==> config.mk <==
export PLATFORM = ihp-sg13g2
export DESIGN_NAME = y_muldiv
export DESIGN_NICKNAME = d
export VERILOG_FILES = /design/src/rtl/y_muldiv_pkg.sv /design/src/rtl/y_muldiv_step.sv /design/src/rtl/y_muldiv.sv
export SDC_FILE = /design/constraint.sdc
export NUM_CORES = 1
export LEC_CHECK = 0
export BUFFER_PORTS_ARGS = -buffer_cell sg13g2_buf_2
export CAP_MARGIN = 20
export CORE_ASPECT_RATIO = 0.5
export CORE_MARGIN = 35
export CORE_UTILIZATION = 30
export CTS_BUF_LIST = sg13g2_buf_4 sg13g2_buf_8 sg13g2_buf_16
export DETAILED_ROUTE_END_ITERATION = 8
export GPL_ROUTABILITY_DRIVEN = 0
export PLACE_DENSITY = 0.43
export SLEW_MARGIN = 10
export SYNTH_ARGS = -nofsm -noshare
export SYNTH_HDL_FRONTEND = slang
export SYNTH_HIERARCHICAL = 1
export SYNTH_SLANG_ARGS = --single-unit
==> constraint.sdc <==
create_clock -name clk -period 7.6 [get_ports clk]
set_clock_uncertainty 0.2 [all_clocks]
set_input_delay 1.52 -clock clk [delete_from_list [all_inputs] [get_ports clk]]
set_output_delay 1.52 -clock clk [all_outputs]
set_load 0.005 [all_outputs]
==> src/rtl/y_muldiv_pkg.sv <==
// Shared encodings for the iterative RV32M multiply/divide unit.
package y_muldiv_pkg;

    localparam logic [2:0] OP_MUL    = 3'b000;
    localparam logic [2:0] OP_MULH   = 3'b001;
    localparam logic [2:0] OP_MULHSU = 3'b010;
    localparam logic [2:0] OP_MULHU  = 3'b011;
    localparam logic [2:0] OP_DIV    = 3'b100;
    localparam logic [2:0] OP_DIVU   = 3'b101;
    localparam logic [2:0] OP_REM    = 3'b110;
    localparam logic [2:0] OP_REMU   = 3'b111;

    typedef enum logic [1:0] {
        ST_IDLE = 2'd0,
        ST_CALC = 2'd1,
        ST_FIX  = 2'd2
    } state_t;

    // Replicated to WIDTH bits for the divide-by-zero quotient.
    localparam logic QUO_DZ_BIT = 1'b1;

    function automatic logic a_signed(input logic [2:0] op);
        return (op == OP_MULH) || (op == OP_MULHSU) ||
               (op == OP_DIV)  || (op == OP_REM);
    endfunction

    function automatic logic b_signed(input logic [2:0] op);
        return (op == OP_MULH) || (op == OP_DIV) || (op == OP_REM);
    endfunction

endpackage

==> src/rtl/y_muldiv_step.sv <==
// One radix-2 iteration: shift-add for multiply, restoring
// shift-subtract for divide.
module y_md_step #(
    parameter int WIDTH = 32
) (
    input  logic [2*WIDTH-1:0] i_acc,
    input  logic [WIDTH-1:0]   i_opnd,
    input  logic               i_div,
    output logic [2*WIDTH-1:0] o_nxt
);

    logic [WIDTH:0]   w_sum;
    logic [WIDTH:0]   w_shift;
    logic [WIDTH:0]   w_trial;
    logic [WIDTH-1:0] w_rem;

    always_comb begin
        w_sum   = {1'b0, i_acc[2*WIDTH-1:WIDTH]}
                + {1'b0, (i_acc[0] ? i_opnd : {WIDTH{1'b0}})};
        w_shift = {i_acc[2*WIDTH-1:WIDTH], i_acc[WIDTH-1]};
        w_trial = w_shift - {1'b0, i_opnd};
        // A set top bit means the trial subtraction borrowed: restore.
        w_rem   = w_trial[WIDTH] ? w_shift[WIDTH-1:0] : w_trial[WIDTH-1:0];
        o_nxt   = i_div ? {w_rem, i_acc[WIDTH-2:0], ~w_trial[WIDTH]}
                        : {w_sum, i_acc[WIDTH-1:1]};
    end

endmodule

==> src/rtl/y_muldiv.sv <==
// Iterative RV32M multiply/divide unit with start/ready/done handshake.
module y_muldiv
    import y_muldiv_pkg::*;
#(
    parameter int WIDTH = 32
) (
    input  logic             clk,
    input  logic             reset,
    input  logic             start,
    input  logic [2:0]       op,
    input  logic [WIDTH-1:0] a,
    input  logic [WIDTH-1:0] b,
    output logic             ready,
    output logic             done,
    output logic [WIDTH-1:0] z,
    output logic             dz
);

    localparam int CW = $clog2(WIDTH);
    localparam logic [CW-1:0] LAST = CW'(WIDTH - 1);

    state_t             r_state;
    state_t             w_next;
    logic [CW-1:0]      r_cnt;
    logic [2:0]         r_op;
    logic [2*WIDTH-1:0] r_acc;
    logic [2*WIDTH-1:0] w_step;
    logic [2*WIDTH-1:0] w_mres;
    logic [WIDTH-1:0]   r_opnd;
    logic [WIDTH-1:0]   w_mag_a;
    logic [WIDTH-1:0]   w_mag_b;
    logic [WIDTH-1:0]   w_q;
    logic [WIDTH-1:0]   w_r;
    logic [WIDTH-1:0]   w_res;
    logic [WIDTH-1:0]   r_z;
    logic               r_qneg;
    logic               r_rneg;
    logic               r_dzp;
    logic               r_dz;
    logic               r_done;
    logic               w_sa;
    logic               w_sb;
    logic               w_div0;
    logic               w_ovf;

    assign w_sa    = a_signed(op) & a[WIDTH-1];
    assign w_sb    = b_signed(op) & b[WIDTH-1];
    assign w_mag_a = w_sa ? -a : a;
    assign w_mag_b = w_sb ? -b : b;
    assign w_div0  = op[2] & (b == {WIDTH{1'b0}});
    assign w_ovf   = ((op == OP_DIV) || (op == OP_REM))
                   & (a == {1'b1, {(WIDTH-1){1'b0}}})
                   & (b == {WIDTH{1'b1}});

    always_ff @(posedge clk or posedge reset) begin
        if (reset) r_state <= ST_IDLE;
        else       r_state <= w_next;
    end

    always_comb begin
        w_next = r_state;
        unique case (r_state)
            ST_IDLE: if (start) w_next = (w_div0 | w_ovf) ? ST_FIX : ST_CALC;
            ST_CALC: if (r_cnt == LAST) w_next = ST_FIX;
            ST_FIX:  w_next = ST_IDLE;
            default: w_next = ST_IDLE;
        endcase
    end

    always_comb begin
        ready = (r_state == ST_IDLE);
        done  = r_done;
        z     = r_z;
        dz    = r_dz;
    end

    y_md_step #(.WIDTH(WIDTH)) u_step (
        .i_acc  (r_acc),
        .i_opnd (r_opnd),
        .i_div  (r_op[2]),
        .o_nxt  (w_step)
    );

    always_comb begin
        w_mres = r_qneg ? -r_acc : r_acc;
        w_q    = r_qneg ? -r_acc[WIDTH-1:0] : r_acc[WIDTH-1:0];
        w_r    = r_rneg ? -r_acc[2*WIDTH-1:WIDTH] : r_acc[2*WIDTH-1:WIDTH];
        w_res  = w_q;
        unique case (r_op)
            OP_MUL:                     w_res = w_mres[WIDTH-1:0];
            OP_MULH, OP_MULHSU, OP_MULHU: w_res = w_mres[2*WIDTH-1:WIDTH];
            OP_DIV, OP_DIVU:            w_res = w_q;
            OP_REM, OP_REMU:            w_res = w_r;
            default:                    w_res = w_q;
        endcase
    end

    always_ff @(posedge clk or posedge reset) begin
        if (reset) begin
            r_cnt  <= '0;
            r_op   <= '0;
            r_acc  <= '0;
            r_opnd <= '0;
            r_qneg <= 1'b0;
            r_rneg <= 1'b0;
            r_dzp  <= 1'b0;
            r_z    <= '0;
            r_dz   <= 1'b0;
            r_done <= 1'b0;
        end else begin
            r_done <= 1'b0;
            unique case (r_state)
                ST_IDLE: if (start) begin
                    r_op   <= op;
                    r_cnt  <= '0;
                    r_dzp  <= w_div0;
                    r_opnd <= op[2] ? w_mag_b : w_mag_a;
                    r_qneg <= w_sa ^ w_sb;
                    r_rneg <= w_sa;
                    // Special cases preload the final quotient/remainder.
                    if (w_div0 | w_ovf) begin
                        r_qneg <= 1'b0;
                        r_rneg <= 1'b0;
                    end
                    if (w_div0)
                        r_acc <= {a, {WIDTH{QUO_DZ_BIT}}};
                    else if (w_ovf)
                        r_acc <= {{WIDTH{1'b0}}, a};
                    else if (op[2])
                        r_acc <= {{WIDTH{1'b0}}, w_mag_a};
                    else
                        r_acc <= {{WIDTH{1'b0}}, w_mag_b};
                end
                ST_CALC: begin
                    r_acc <= w_step;
                    r_cnt <= r_cnt + 1'b1;
                end
                ST_FIX: begin
                    r_z    <= w_res;
                    r_dz   <= r_dzp;
                    r_done <= 1'b1;
                end
                default: ;
            endcase
        end
    end

endmodule
======== Word-level counts from Yosys, hierarchy flattened ========
Cells that the tools add are included.
word-level totals
  register bits after elaboration ......... 143
  latch bits .............................. 0
  memory bits (writable) .................. 0
  ROM bits ................................ 0
  input bits .............................. 70
  output and inout port bits .............. 35
  memories ................................ 0
cells by class
  $add $sub $neg .......................... 8
  multiply operators ...................... 0
  div/mod/pow operators ................... 0
  $lt $le $gt $ge ......................... 0
  equality and inequality tests ........... 18
  shifts and indexed selects .............. 0
  muxes and demuxes ....................... 24
  bitwise logic cells ..................... 8
  reductions and logical operators ........ 16
operator list
  cell                  number
  $mux 32               9
  $mux 64               4
  $neg 32->32           4
  $pmux 32 s4           1
  $pmux 64 s2           1
  $eq 32x32->1 const B  2
  $neg 64->64           1
  $add 32x32->33        1
  $sub 33x32->33        1
  $logic_not 32->1      1
  $eq 3x3->1 const B    6
  $pmux 5 s2            1
  $eq 3x2->1 const B    3
  $eq 3x1->1 const B    2
  $logic_or 1x1->1      6
  $mux 2                3
  $reduce_and 2->1      3
  $add 5x1->5 const B   1
  $and 1x1->1           5
  $eq 5x5->1 const B    1
  $mux 5                1
  $ne 2x2->1 const B    2
  $pmux 2 s2            1
  $reduce_or 2->1       2
  other kinds (10)      12

======== Depth between registers and ports, before layout ========
Gate-level depths: netlist (run 1).
  depth in word-level cells ............... 11
  mapped depth ............................ 19

======== Hierarchy ========
The synthesis (run 1) kept the hierarchy.
by module, submodules not included
  module     times used  cells each  area each (um^2)  seq. area each (um^2)
  y_muldiv   1           1423        19549.7           7005.4
  y_md_step  1           1008        10736.5           0.0

======== Worst setup path after synthesis (run 1) ========
Ideal clock, no wire load.
  path kind ............................... in2reg
  start point ............................. in b[1]
  end point ............................... reg r_acc[8]
  data arrival time ....................... 2.742 ns
  path slack .............................. 4.537 ns
  stages .................................. 10
  cell sequence ........................... or4_1 -> buf_2 -> nor3_2 -> and4_1 -> buf_8 -> nand3_1 -> and2_1 -> buf_4 -> a221oi_1 -> nand3b_1
on the way
  longest elaborated chain between the ends .. 7
ends and longest elaborated chain
  what                  RTL line         RTL
  start, declared       y_muldiv.sv:12   input logic [WIDTH-1:0] b,
  $neg 32->32           y_muldiv.sv:49   assign w_mag_b = w_sb ? -b : b;
  $mux 32               y_muldiv.sv:49
  $mux 32               y_muldiv.sv:129  else if (op[2])
  $mux 32               y_muldiv.sv:127  else if (w_ovf)
  $mux 64 *             y_muldiv.sv:125  if (w_div0)
  $mux 64 *             y_muldiv.sv:113  ST_IDLE: if (start) begin
  $pmux 64 s2 *         y_muldiv.sv:112  unique case (r_state)
  end signal, assigned  y_muldiv.sv:126  r_acc <= {a, {WIDTH{QUO_DZ_BIT}}};
  end signal, assigned  y_muldiv.sv:128  r_acc <= {{WIDTH{1'b0}}, a};
  end signal, assigned  y_muldiv.sv:130  r_acc <= {{WIDTH{1'b0}}, w_mag_a};
  end, declared         y_muldiv.sv:26   logic [2*WIDTH-1:0] r_acc;
Mark *: on every way between the ends. The rest lies on a longest branch, timed or not. The select of a mux whose other input is x is not followed.
A chain may end at the register's enable or synchronous reset.

======== Final worst setup path (run 1) ========
  start point ............................. reg r_acc[40]
  end point ............................... reg r_acc[33]
on the way
  longest elaborated chain between the ends .. 4
ends and longest elaborated chain
  what            RTL line             RTL
  $sub 33x32->33  y_muldiv_step.sv:21  w_trial = w_shift - {1'b0, i_opnd};
  $mux 32         y_muldiv_step.sv:23  w_rem = w_trial[WIDTH] ? w_shift[WIDTH-1:0] : w_trial[WIDTH-1:0];
  $mux 64         y_muldiv_step.sv:24  o_nxt = i_div ? {w_rem, i_acc[WIDTH-2:0], ~w_trial[WIDTH]}
  via w_step[33]  y_muldiv.sv:27       logic [2*WIDTH-1:0] w_step;
  $pmux 64 s2     y_muldiv.sv:112
The timed path passes the listed nets, and every way through them passes these cells.

==> results of run 1 <==
## stage by stage
stage	area (um^2)	utilization	total power (W)	setup slack, ns
global route	32700	0.332	0.00808	2.85
detailed placement	30400	0.308	0.00619	3.32
CTS	32700	0.332	0.00752	3.32
finish	32700	0.332	0.00754	3.39
floorplan	30300	-	0.00508	3.23
global placement	30400	0.308	0.00622	3.41
## per-layer routing
metal   routed length [um]  share of wire  track usage
Metal3               53800           0.54        0.162
Metal4                2040          0.020     0.000600
Metal2               44400           0.44        0.167
Metal5                 170         0.0017     0.000392
## synth_stat cells, types with 3 or more instances
master and count:
nor4_2 13, and3_1 15, a21o_1 53, or2_2 5, and4_1 11, nand3_1 83
xor2_1 62, a21oi_1 199, nor4_1 28, inv_1 118, nand3b_1 22, a22oi_1 89
nand2b_1 51, a21oi_2 3, a221oi_1 53, mux2_1 61, buf_1 145, nand2_1 214
o21ai_1 271, and2_1 33, inv_2 7, or4_1 15, xnor2_1 184, nor3_1 84
buf_2 35, dfrbpq_1 143, buf_4 40, or2_1 32, nor2b_2 4, buf_8 27
nand4_1 31, nor3_2 5, buf_16 4, nor2_1 220, or3_1 17, nor2b_1 39
nand2_2 11
## critical path: stages (launching register included)
cell and delay [ns]:
dfrbpq_1 0.35, buf_1 0.23, inv_1 0.13, a21oi_1 0.12, or4_1 0.12, a21oi_1 0.06, a221oi_1 0.62, a22oi_1 0.29
a21oi_1 0.18, nor4_2 0.09, mux2_2 0.16, nor3_2 0.14, buf_1 0.24, buf_1 0.24, buf_1 0.18, buf_1 0.24
nand2_1 0.11, xnor2_1 0.11, a21oi_1 0.09, nor2_1 0.05, nor3_1 0.11
## layout by cell type, fill, tap and decap left out, drive strengths merged
| master | n |
|---|---|
| or2 | 37 |
| a22oi | 89 |
| xor2 | 62 |
| nor3 | 89 |
| dfrbpq | 143 |
| o21ai | 271 |
| inv | 140 |
| nand2 | 225 |
| a221oi | 53 |
| and2 | 33 |
| nand3b | 22 |
| and4 | 11 |
| and3 | 16 |
| mux2 | 62 |
| a21oi | 202 |
| nor4 | 41 |
| nor2 | 221 |
| nand2b | 51 |
| nand3 | 83 |
| a21o | 53 |
| or3 | 17 |
| xnor2 | 184 |
| nor2b | 43 |
| or4 | 16 |
| nand4 | 31 |
| buf | 413 |
## report_power, final
| part | switching, W | internal, W |
|---|---|---|
| registers | 0.000351 | 0.00154 |
| clock network | 0.000361 | 0.000939 |
| logic | 0.00269 | 0.00165 |
| total | 0.00340 | 0.00413 |
## final cells by class
class,instances,share of cell area
Clock buffer,49,0.0681
Clock inverter,15,0.00250
Inverter,125,0.0212
Multi-Input combinational cell,1912,0.607
Sequential cell,143,0.215
Timing Repair Buffer,364,0.0867
## registers in the layout (all words and copies together), names as in the netlist
register  cells
dz            1
z            32
r_qneg        1
r_dzp         1
r_state       2
r_opnd       32
r_acc        64
r_rneg        1
r_op          3
r_cnt         5
done          1
## cell families after synthesis
logic type	count (synthesis)	share of synthesized area
and+or+nand+nor	936	0.278
buffers and inverters	376	0.114
AOI/OAI and AO/OA	668	0.222
muxes	62	0.0372
xor gates and xnor gates	246	0.118
DFF	143	0.231
## worst paths after layout
kind | to | start | slack (ns) | depth (start not counted)
worst max-delay path | r_acc[33]$_DFFE_PP0P_ | r_acc[40]$_DFFE_PP0P_ | 3.39 | 20
worst min-delay path | r_cnt[3]$_DFFE_PP0P_ | r_cnt[3]$_DFFE_PP0P_ | 0.08 | 2
worst max register to register | r_acc[33]$_DFFE_PP0P_ | r_acc[40]$_DFFE_PP0P_ | 3.39 | 20
worst min register to register | r_cnt[3]$_DFFE_PP0P_ | r_cnt[3]$_DFFE_PP0P_ | 0.08 | 2
max in group asynchronous | r_opnd[1]$_DFFE_PP0P_ | reset | 4.39 | 7
min in group asynchronous | z[25]$_DFFE_PP0P_ | reset | 1.48 | 3
==> flow_metrics.py, run 1 <==
metrics = {
    "yosys": {
        "synthTopCellsByArea": "dfrbpq_1, xnor2_1, o21ai_1, a21oi_1, nor2_1",
        "yosysUniqueCellTypes": 41,
        "synthCells": 2431,
        "synth_ff_type": "dfrbpq_1",
        "ys_seq_elements": 143,
        "synth_top_area_share": 0.231,
        "yosysWarnings": 4,
        "yosysTopAreaCell": "dfrbpq_1",
        "syn_area_per_cell_um2": 12.5,
        "synth_fp_nets": 2501,
        "ys_seq_area_frac": 0.231,
        "syn-cell-area_um2": 30300,
    },
    "routing": {
        "wl_per_cell_um": 38.5,
        "drc_errors": 0,
        "postRouteAntennaNets": 0,
        "detailroute.via_count": 17598,
        "first_pass_iters": 5,
        "first_iter_violations": 893,
        "vias_per_cell": 6.75,
        "drt-total-wl_um": 100000,
    },
    "layout": {
        "final_cells": 2608,
        "register_area_um2": 7010,
        "diodes": 0,
        "area_delta_synth_final_pct": 7.81,
        "final_nets": 2665,
        "drive_above_1_share": 0.0786,
        "fill_cells": 6771,
        "multiInputGateArea_um2": 19800,
    },
    "critical_path": {
        "required_ns": 7.56,
        "criticalPathCategory": "register to register",
        "cp-end-kind": "register",
        "path_max_fanout": 8,
        "start_kind": "register",
        "cp.arrival_ns": 4.17,
    },
    "clock_tree": {
        "htree_levels": 5,
        "cts_buffer_depth": 3,
        "post-cts-setup-buffer-count": 0,
        "post_cts_resize_count": 0,
        "cts_tree": "done",
        "worstSkewPairLatency_ns": 0.31,
        "numCtsBuffers": 49,
        "clk_pin_slew_ns": 0.02,
        "cts_root_buf": "buf_16",
        "cts.sink_count": 143,
        "hold_buffers": 0,
    },
    "sta": {
        "min_period_over_period": 0.553,
        "worstMarginPinSlew_ns": 0.723,
        "hold-worst-slack_ns": 0.0817,
        "drv_fanout": 1,
        "max_slew_margin": 0.712,
        "fmaxAchievable_ghz": 0.238,
        "min_period_ns": 4.21,
        "slew_viol_final": 0,
        "finalHoldViolations": 0,
        "setup_violations": 0,
        "tns_ns": 0,
        "rsz0062_at_grt": "false",
    },
    "global_routing": {
        "grt_pass1_vias": 18434,
        "grt_use_total": 0.0828,
        "antenna_found_initial": 0,
        "grt_max_degree": 17,
        "grt_overflow_total": 0,
        "grt_first_pass_wirelength_um": 144000,
    },
    "die": {
        "core-area_um2": 98500,
        "dieArea_um2": 153000,
        "ioPinCount": 105,
        "initial_core_util": 0.308,
        "die_h_um": 295,
        "n_tap_cell": 0,
        "rows": 58,
        "die_w_um": 519,
    },
    "placement": {
        "place.port_buffers": 104,
        "dp_cells": 2544,
        "dp_hpwl_um": 84500,
    },
    "min_path": {
        "hp-class": "register to register",
    },
    "pwr": {
        "ir_drop_v": 0.00415,
        "p_per_area_nw_per_um2": 231,
        "leakagePower_nw": 4230,
    },
    "status": {
        "violations": "max-fanout violations",
        "status": "finished with violations",
    },
    "job": {
        "maxCapViolCount": 0,
    },
}
(Power assumes the default switching activity.)
==> inputs of run 2 (changes only) <==
Settings changed: PLACE_DENSITY 0.43 to 0.45.
Clock period 7.6 ns to 3.5 ns, I/O delays scaled along.
==> run 2 against run 1 <==
Against the previous run: the flow still finishes with violations (max-fanout violations); critical path depth fell by 3; die area unchanged; non-clock buffer count is 25 higher; via count up 1.7%; routed wire length fell by 1.7%; cell count is 0.96% higher; critical path type unchanged; critical endpoint is now r_acc[63]$_DFFE_PP0P_; largest cell class unchanged.
==> flow_metrics.py, run 2 (synthesized netlist as in run 1, its figures left out) <==
metrics = {
    "global_routing": {
        "grt_max_degree": 17,
        "grt_first_pass_wirelength_um": 140000,
        "antenna_found_initial": 0,
        "grt_pass1_vias": 18269,
        "grt_overflow_total": 0,
        "grt_use_total": 0.0806,
    },
    "placement": {
        "dp_cells": 2567,
        "dp_hpwl_um": 81500,
        "place.port_buffers": 104,
        "place_area_um2": 30600,
        "place_ws_ns": 0.238,
    },
    "critical_path": {
        "r2r_start": "r_acc[0]$_DFFE_PP0P_",
        "path_max_fanout": 8,
        "required_ns": 3.47,
        "reg2reg_to": "r_acc[63]$_DFFE_PP0P_",
        "criticalPathCategory": "register to register",
        "cp-end-kind": "register",
        "rr_worst_depth": 17,
        "rrSetupSlack_ns": 0.28,
        "start_kind": "register",
        "cp.arrival_ns": 3.19,
    },
    "sta": {
        "min_period_ns": 3.22,
        "finalHoldViolations": 0,
        "setup_violations": 0,
        "tns_ns": 0,
        "max_slew_margin": 0.675,
        "setup_ws_ns": 0.277,
        "rsz0062_at_grt": "false",
        "fmaxAchievable_ghz": 0.310,
        "min_period_over_period": 0.921,
        "slew_viol_final": 0,
        "worstMarginPinSlew_ns": 0.815,
        "drv_fanout": 1,
    },
    "clock_tree": {
        "cts_buffer_depth": 3,
        "htree_levels": 5,
        "cts.sink_count": 143,
        "clk_pin_slew_ns": 0.02,
        "cts_root_buf": "buf_16",
        "hold_buffers": 0,
        "numCtsBuffers": 49,
        "post-cts-setup-buffer-count": 0,
        "post_cts_resize_count": 0,
        "worstSkewPairLatency_ns": 0.31,
        "cts_tree": "done",
    },
    "pwr": {
        "p_seq_frac": 0.247,
        "power.internal_w": 0.00909,
        "switchingPower_w": 0.00730,
        "p_clk_frac": 0.174,
        "p_per_area_nw_per_um2": 498,
        "ir_drop_v": 0.0110,
        "pwr-share-comb": 0.578,
        "p_sw_frac": 0.445,
        "leakagePower_nw": 4230,
    },
    "layout": {
        "largest_reg_flops": 64,
        "final_cell_mix": "o21ai_1, buf_1, nor2_1, nand2_1, a21oi_1",
        "area_delta_synth_final_pct": 8.70,
        "final_cells": 2633,
        "top_register": "r_acc",
        "drive_above_1_share": 0.0870,
        "final_area_um2": 32900,
        "diodes": 0,
        "layout_commonest_cell": "o21ai_1",
        "final_nets": 2690,
    },
    "status": {
        "violations": "max-fanout violations",
        "status": "finished with violations",
    },
    "die": {
        "initial_core_util": 0.308,
        "die_h_um": 295,
        "core-area_um2": 98500,
        "n_tap_cell": 0,
        "die_w_um": 519,
        "rows": 58,
        "ioPinCount": 105,
        "dieArea_um2": 153000,
    },
    "min_path": {
        "hp-class": "register to register",
        "whs_endpoint": "r_cnt[3]$_DFFE_PP0P_",
        "holdPathStages": 2,
        "min_from": "r_cnt[3]$_DFFE_PP0P_",
    },
    "routing": {
        "drc_errors": 0,
        "drt-total-wl_um": 98700,
        "first_iter_violations": 1041,
        "first_pass_iters": 5,
        "postRouteAntennaNets": 0,
        "wl_per_cell_um": 37.5,
        "vias_per_cell": 6.80,
        "detailroute.via_count": 17893,
    },
    "job": {
        "maxCapViolCount": 0,
    },
}
==> run 2: how the worst max path moves through the flow <==
stage                          start               endpoint  slack (ns)  cells past startpoint
3_5_place_dp   r_opnd[4]$_DFFE_PP0P_  r_acc[37]$_DFFE_PP0P_        0.24                     17
4_1_cts        r_opnd[4]$_DFFE_PP0P_  r_acc[36]$_DFFE_PP0P_        0.14                     17
6_report        r_acc[0]$_DFFE_PP0P_  r_acc[63]$_DFFE_PP0P_        0.28                     17
2_1_floorplan  r_acc[35]$_DFFE_PP0P_  r_acc[49]$_DFFE_PP0P_        0.95                     19
5_1_grt        r_opnd[4]$_DFFE_PP0P_  r_acc[55]$_DFFE_PP0P_        0.02                     18
3_3_place_gp    r_acc[0]$_DFFE_PP0P_  r_acc[63]$_DFFE_PP0P_        0.33                     17
==> run 2: power by group through the flow <==
| stage | clock network, W | logic, W | registers [W] |
|---|---|---|---|
| detailed placement | 0 | 0.00929 | 0.00405 |
| floorplan | 0 | 0.00734 | 0.00369 |
| global placement | 0 | 0.00933 | 0.00406 |
| CTS | 0.00288 | 0.00935 | 0.00405 |
| finish | 0.00286 | 0.00948 | 0.00406 |
| global route | 0.00296 | 0.0104 | 0.00414 |
==> run 2: cell type report <==
cell class / instances / area (um^2)
clock buffers: 49 / 2220
clock inverters: 15 / 81.6
fillers: 6740 / 65600
inverters: 125 / 695
multi-input cells: 1912 / 19800
flip-flops and latches: 143 / 7010
repair buffers: 389 / 3100
==> run 2: stage by stage <==
step                total power, W  hold slack, ns   util
global route                0.0175          0.0963  0.334
CTS                         0.0163          0.0844  0.334
detailed placement          0.0133          0.0779  0.311
finish                      0.0164          0.0858  0.334
floorplan                   0.0110          0.0603      -
global placement            0.0134          0.0744  0.311
==> run 2: worst max-delay path: stages (launching register included) <==
cell and delay [ns]:
dfrbpq_1 0.31, buf_2 0.21, buf_2 0.18, a21oi_2 0.12
a221oi_1 0.20, nor3_1 0.14, nor2_1 0.17, nand4_1 0.16
or4_2 0.24, a21oi_1 0.09, or3_1 0.19, nand2_1 0.12
a21oi_1 0.13, o21ai_1 0.10, a221oi_1 0.18, nand3b_1 0.16
a22oi_1 0.11, o21ai_1 0.10
==> run 2: metal layers <==
layer   wire length, um  part of all wire  global-route usage
Metal2            43700              0.44               0.166
Metal3            51200              0.52               0.155
Metal4             3280             0.033             0.00180
Metal5              567            0.0057                   0
==> inputs of run 3 (changes only) <==
Settings changed: CORE_UTILIZATION 30 to 42, PLACE_DENSITY 0.45 to not set.
==> run 3 against run 2 <==
Against the previous run: the run still ends with max-fanout violations unresolved; non-clock buffer count up 5; power about the same; utilization up 13 points; register-to-register slack worse by 0.06 ns; clock power about the same; critical endpoint is now z[28]$_DFFE_PP0P_.
==> flow_metrics.py, run 3 (synthesized netlist as in run 1, its figures left out) <==
metrics = {
    "placement": {
        "place_area_um2": 30600,
        "place.port_buffers": 104,
        "place_ws_ns": 0.295,
        "dp_hpwl_um": 78600,
        "dp_cells": 2573,
    },
    "min_path": {
        "min_from": "z[27]$_DFFE_PP0P_",
        "whs_endpoint": "z[27]$_DFFE_PP0P_",
        "holdPathStages": 2,
        "hp-class": "register to register",
    },
    "global_routing": {
        "grt_pass1_vias": 17894,
        "grt_use_total": 0.102,
        "grt_overflow_total": 0,
        "grt_max_degree": 17,
        "grt_first_pass_wirelength_um": 137000,
        "antenna_found_initial": 0,
    },
    "critical_path": {
        "start_kind": "register",
        "required_ns": 3.46,
        "criticalPathCategory": "register to register",
        "cp-end-kind": "register",
        "cp.arrival_ns": 3.24,
        "r2r_start": "r_acc[13]$_DFFE_PP0P_",
        "rrSetupSlack_ns": 0.22,
        "max_stage_delay_ns": 0.77,
        "rr_worst_depth": 9,
        "reg2reg_to": "z[28]$_DFFE_PP0P_",
        "path_max_fanout": 8,
        "crit_path_top_delay_cell": "nor4_1",
        "worstPathCellList": "nor4_1 -> nand4_1 -> or4_1 -> buf_1 -> buf_1 -> nor4_1 -> nand2b_1 -> a221oi_1 -> a22oi_1",
    },
    "clock_tree": {
        "cts_buffer_depth": 3,
        "cts_root_buf": "buf_16",
        "worstSkewPairLatency_ns": 0.30,
        "cts_tree": "done",
        "clk_pin_slew_ns": 0.02,
        "post_cts_resize_count": 0,
        "numCtsBuffers": 49,
        "htree_levels": 5,
        "cts.sink_count": 143,
    },
    "layout": {
        "top_register": "r_acc",
        "diodes": 0,
        "largest_reg_flops": 64,
        "final_nets": 2695,
        "layout_commonest_cell": "buf_1",
        "final_cells": 2638,
        "drive_above_1_share": 0.0826,
        "final_util": 0.468,
        "final_cell_mix": "buf_1, o21ai_1, nor2_1, nand2_1, a21oi_1",
        "area_delta_synth_final_pct": 8.70,
        "final_area_um2": 32900,
        "fill_cells": 4338,
    },
    "die": {
        "die_w_um": 450,
        "core-area_um2": 70300,
        "initial_core_util": 0.431,
        "die_h_um": 260,
        "rows": 49,
        "dieArea_um2": 117000,
        "ioPinCount": 105,
        "n_tap_cell": 0,
    },
    "routing": {
        "first_pass_iters": 8,
        "vias_per_cell": 7.04,
        "detailroute.via_count": 18583,
        "drt-total-wl_um": 95500,
        "first_iter_violations": 1551,
        "wl_per_cell_um": 36.2,
        "drc_errors": 0,
        "postRouteAntennaNets": 0,
    },
    "sta": {
        "fmaxAchievable_ghz": 0.305,
        "slew_viol_final": 0,
        "setup_ws_ns": 0.221,
        "rsz0062_at_grt": "false",
        "min_period_over_period": 0.937,
        "min_period_ns": 3.28,
        "worstMarginPinSlew_ns": 0.890,
        "drv_fanout": 1,
        "setup_violations": 0,
        "max_slew_margin": 0.645,
        "tns_ns": 0,
        "finalHoldViolations": 0,
    },
    "pwr": {
        "p_per_area_nw_per_um2": 498,
        "leakagePower_nw": 2500,
        "ir_drop_v": 0.0156,
    },
    "status": {
        "violations": "max-fanout violations",
        "status": "finished with violations",
    },
    "job": {
        "maxCapViolCount": 0,
    },
}
-- run 3: metal layers --
metal	global-route usage	up-vias	wire length, um
Metal1	-	8873	-
Metal2	0.204	8788	39300
Metal3	0.196	894	50200
Metal4	0.00400	28	5320
Metal5	0.00184	-	654
-- run 3: worst max path at each step --
stage                                      from               endpoint  slack [ns]  cells after the start
after floorplan           r_acc[35]$_DFFE_PP0P_  r_acc[49]$_DFFE_PP0P_        0.95                     19
after global placement    r_acc[36]$_DFFE_PP0P_  r_acc[37]$_DFFE_PP0P_        0.38                     18
after detailed placement  r_acc[36]$_DFFE_PP0P_  r_acc[46]$_DFFE_PP0P_        0.30                     18
after CTS                 r_acc[36]$_DFFE_PP0P_  r_acc[43]$_DFFE_PP0P_        0.27                     18
after global routing       r_acc[0]$_DFFE_PP0P_  r_acc[62]$_DFFE_PP0P_        0.09                     17
final                     r_acc[13]$_DFFE_PP0P_      z[28]$_DFFE_PP0P_        0.22                      9
-- run 3: final cells by class --
cell class / instances / area, um^2 / area share
Multi-Input combinational cell: 1912 / 19800 / 0.602
Sequential cell: 143 / 7010 / 0.213
Timing Repair Buffer: 394 / 3100 / 0.0941
Clock buffer: 49 / 2220 / 0.0675
Inverter: 125 / 695 / 0.0211
Clock inverter: 15 / 81.6 / 0.00248
-- run 3: through the flow --
| stage | hold slack (ns) | power [W] |
|---|---|---|
| floorplan | 0.0603 | 0.0110 |
| global placement | 0.0751 | 0.0131 |
| detailed placement | 0.0788 | 0.0132 |
| CTS | 0.0850 | 0.0160 |
| global route | 0.106 | 0.0173 |
| finish | 0.0828 | 0.0164 |
-- run 3: worst max-delay path: cells and delay by family, from the launching register on --
| family | cells | cell delay, ns |
|---|---|---|
| buffers and inverters | 2 | 0.34 |
| AOI/OAI and AO/OA | 2 | 0.20 |
| DFF | 1 | 0.32 |
| and+or+nand+nor | 5 | 2.08 |
-- run 3: timing repair --
item | CTS | global route
setup buffers | 0 | 1
hold buffers | 0 | 0
endpoints found under the setup margin | 0 | 1
-- run 3: power breakdown --
part	switching (W)	internal, W	total [W]
sequential	0.000810	0.00335	0.00416
clock	0.000787	0.00204	0.00283
combinational	0.00572	0.00369	0.00941
total	0.00732	0.00908	0.0164
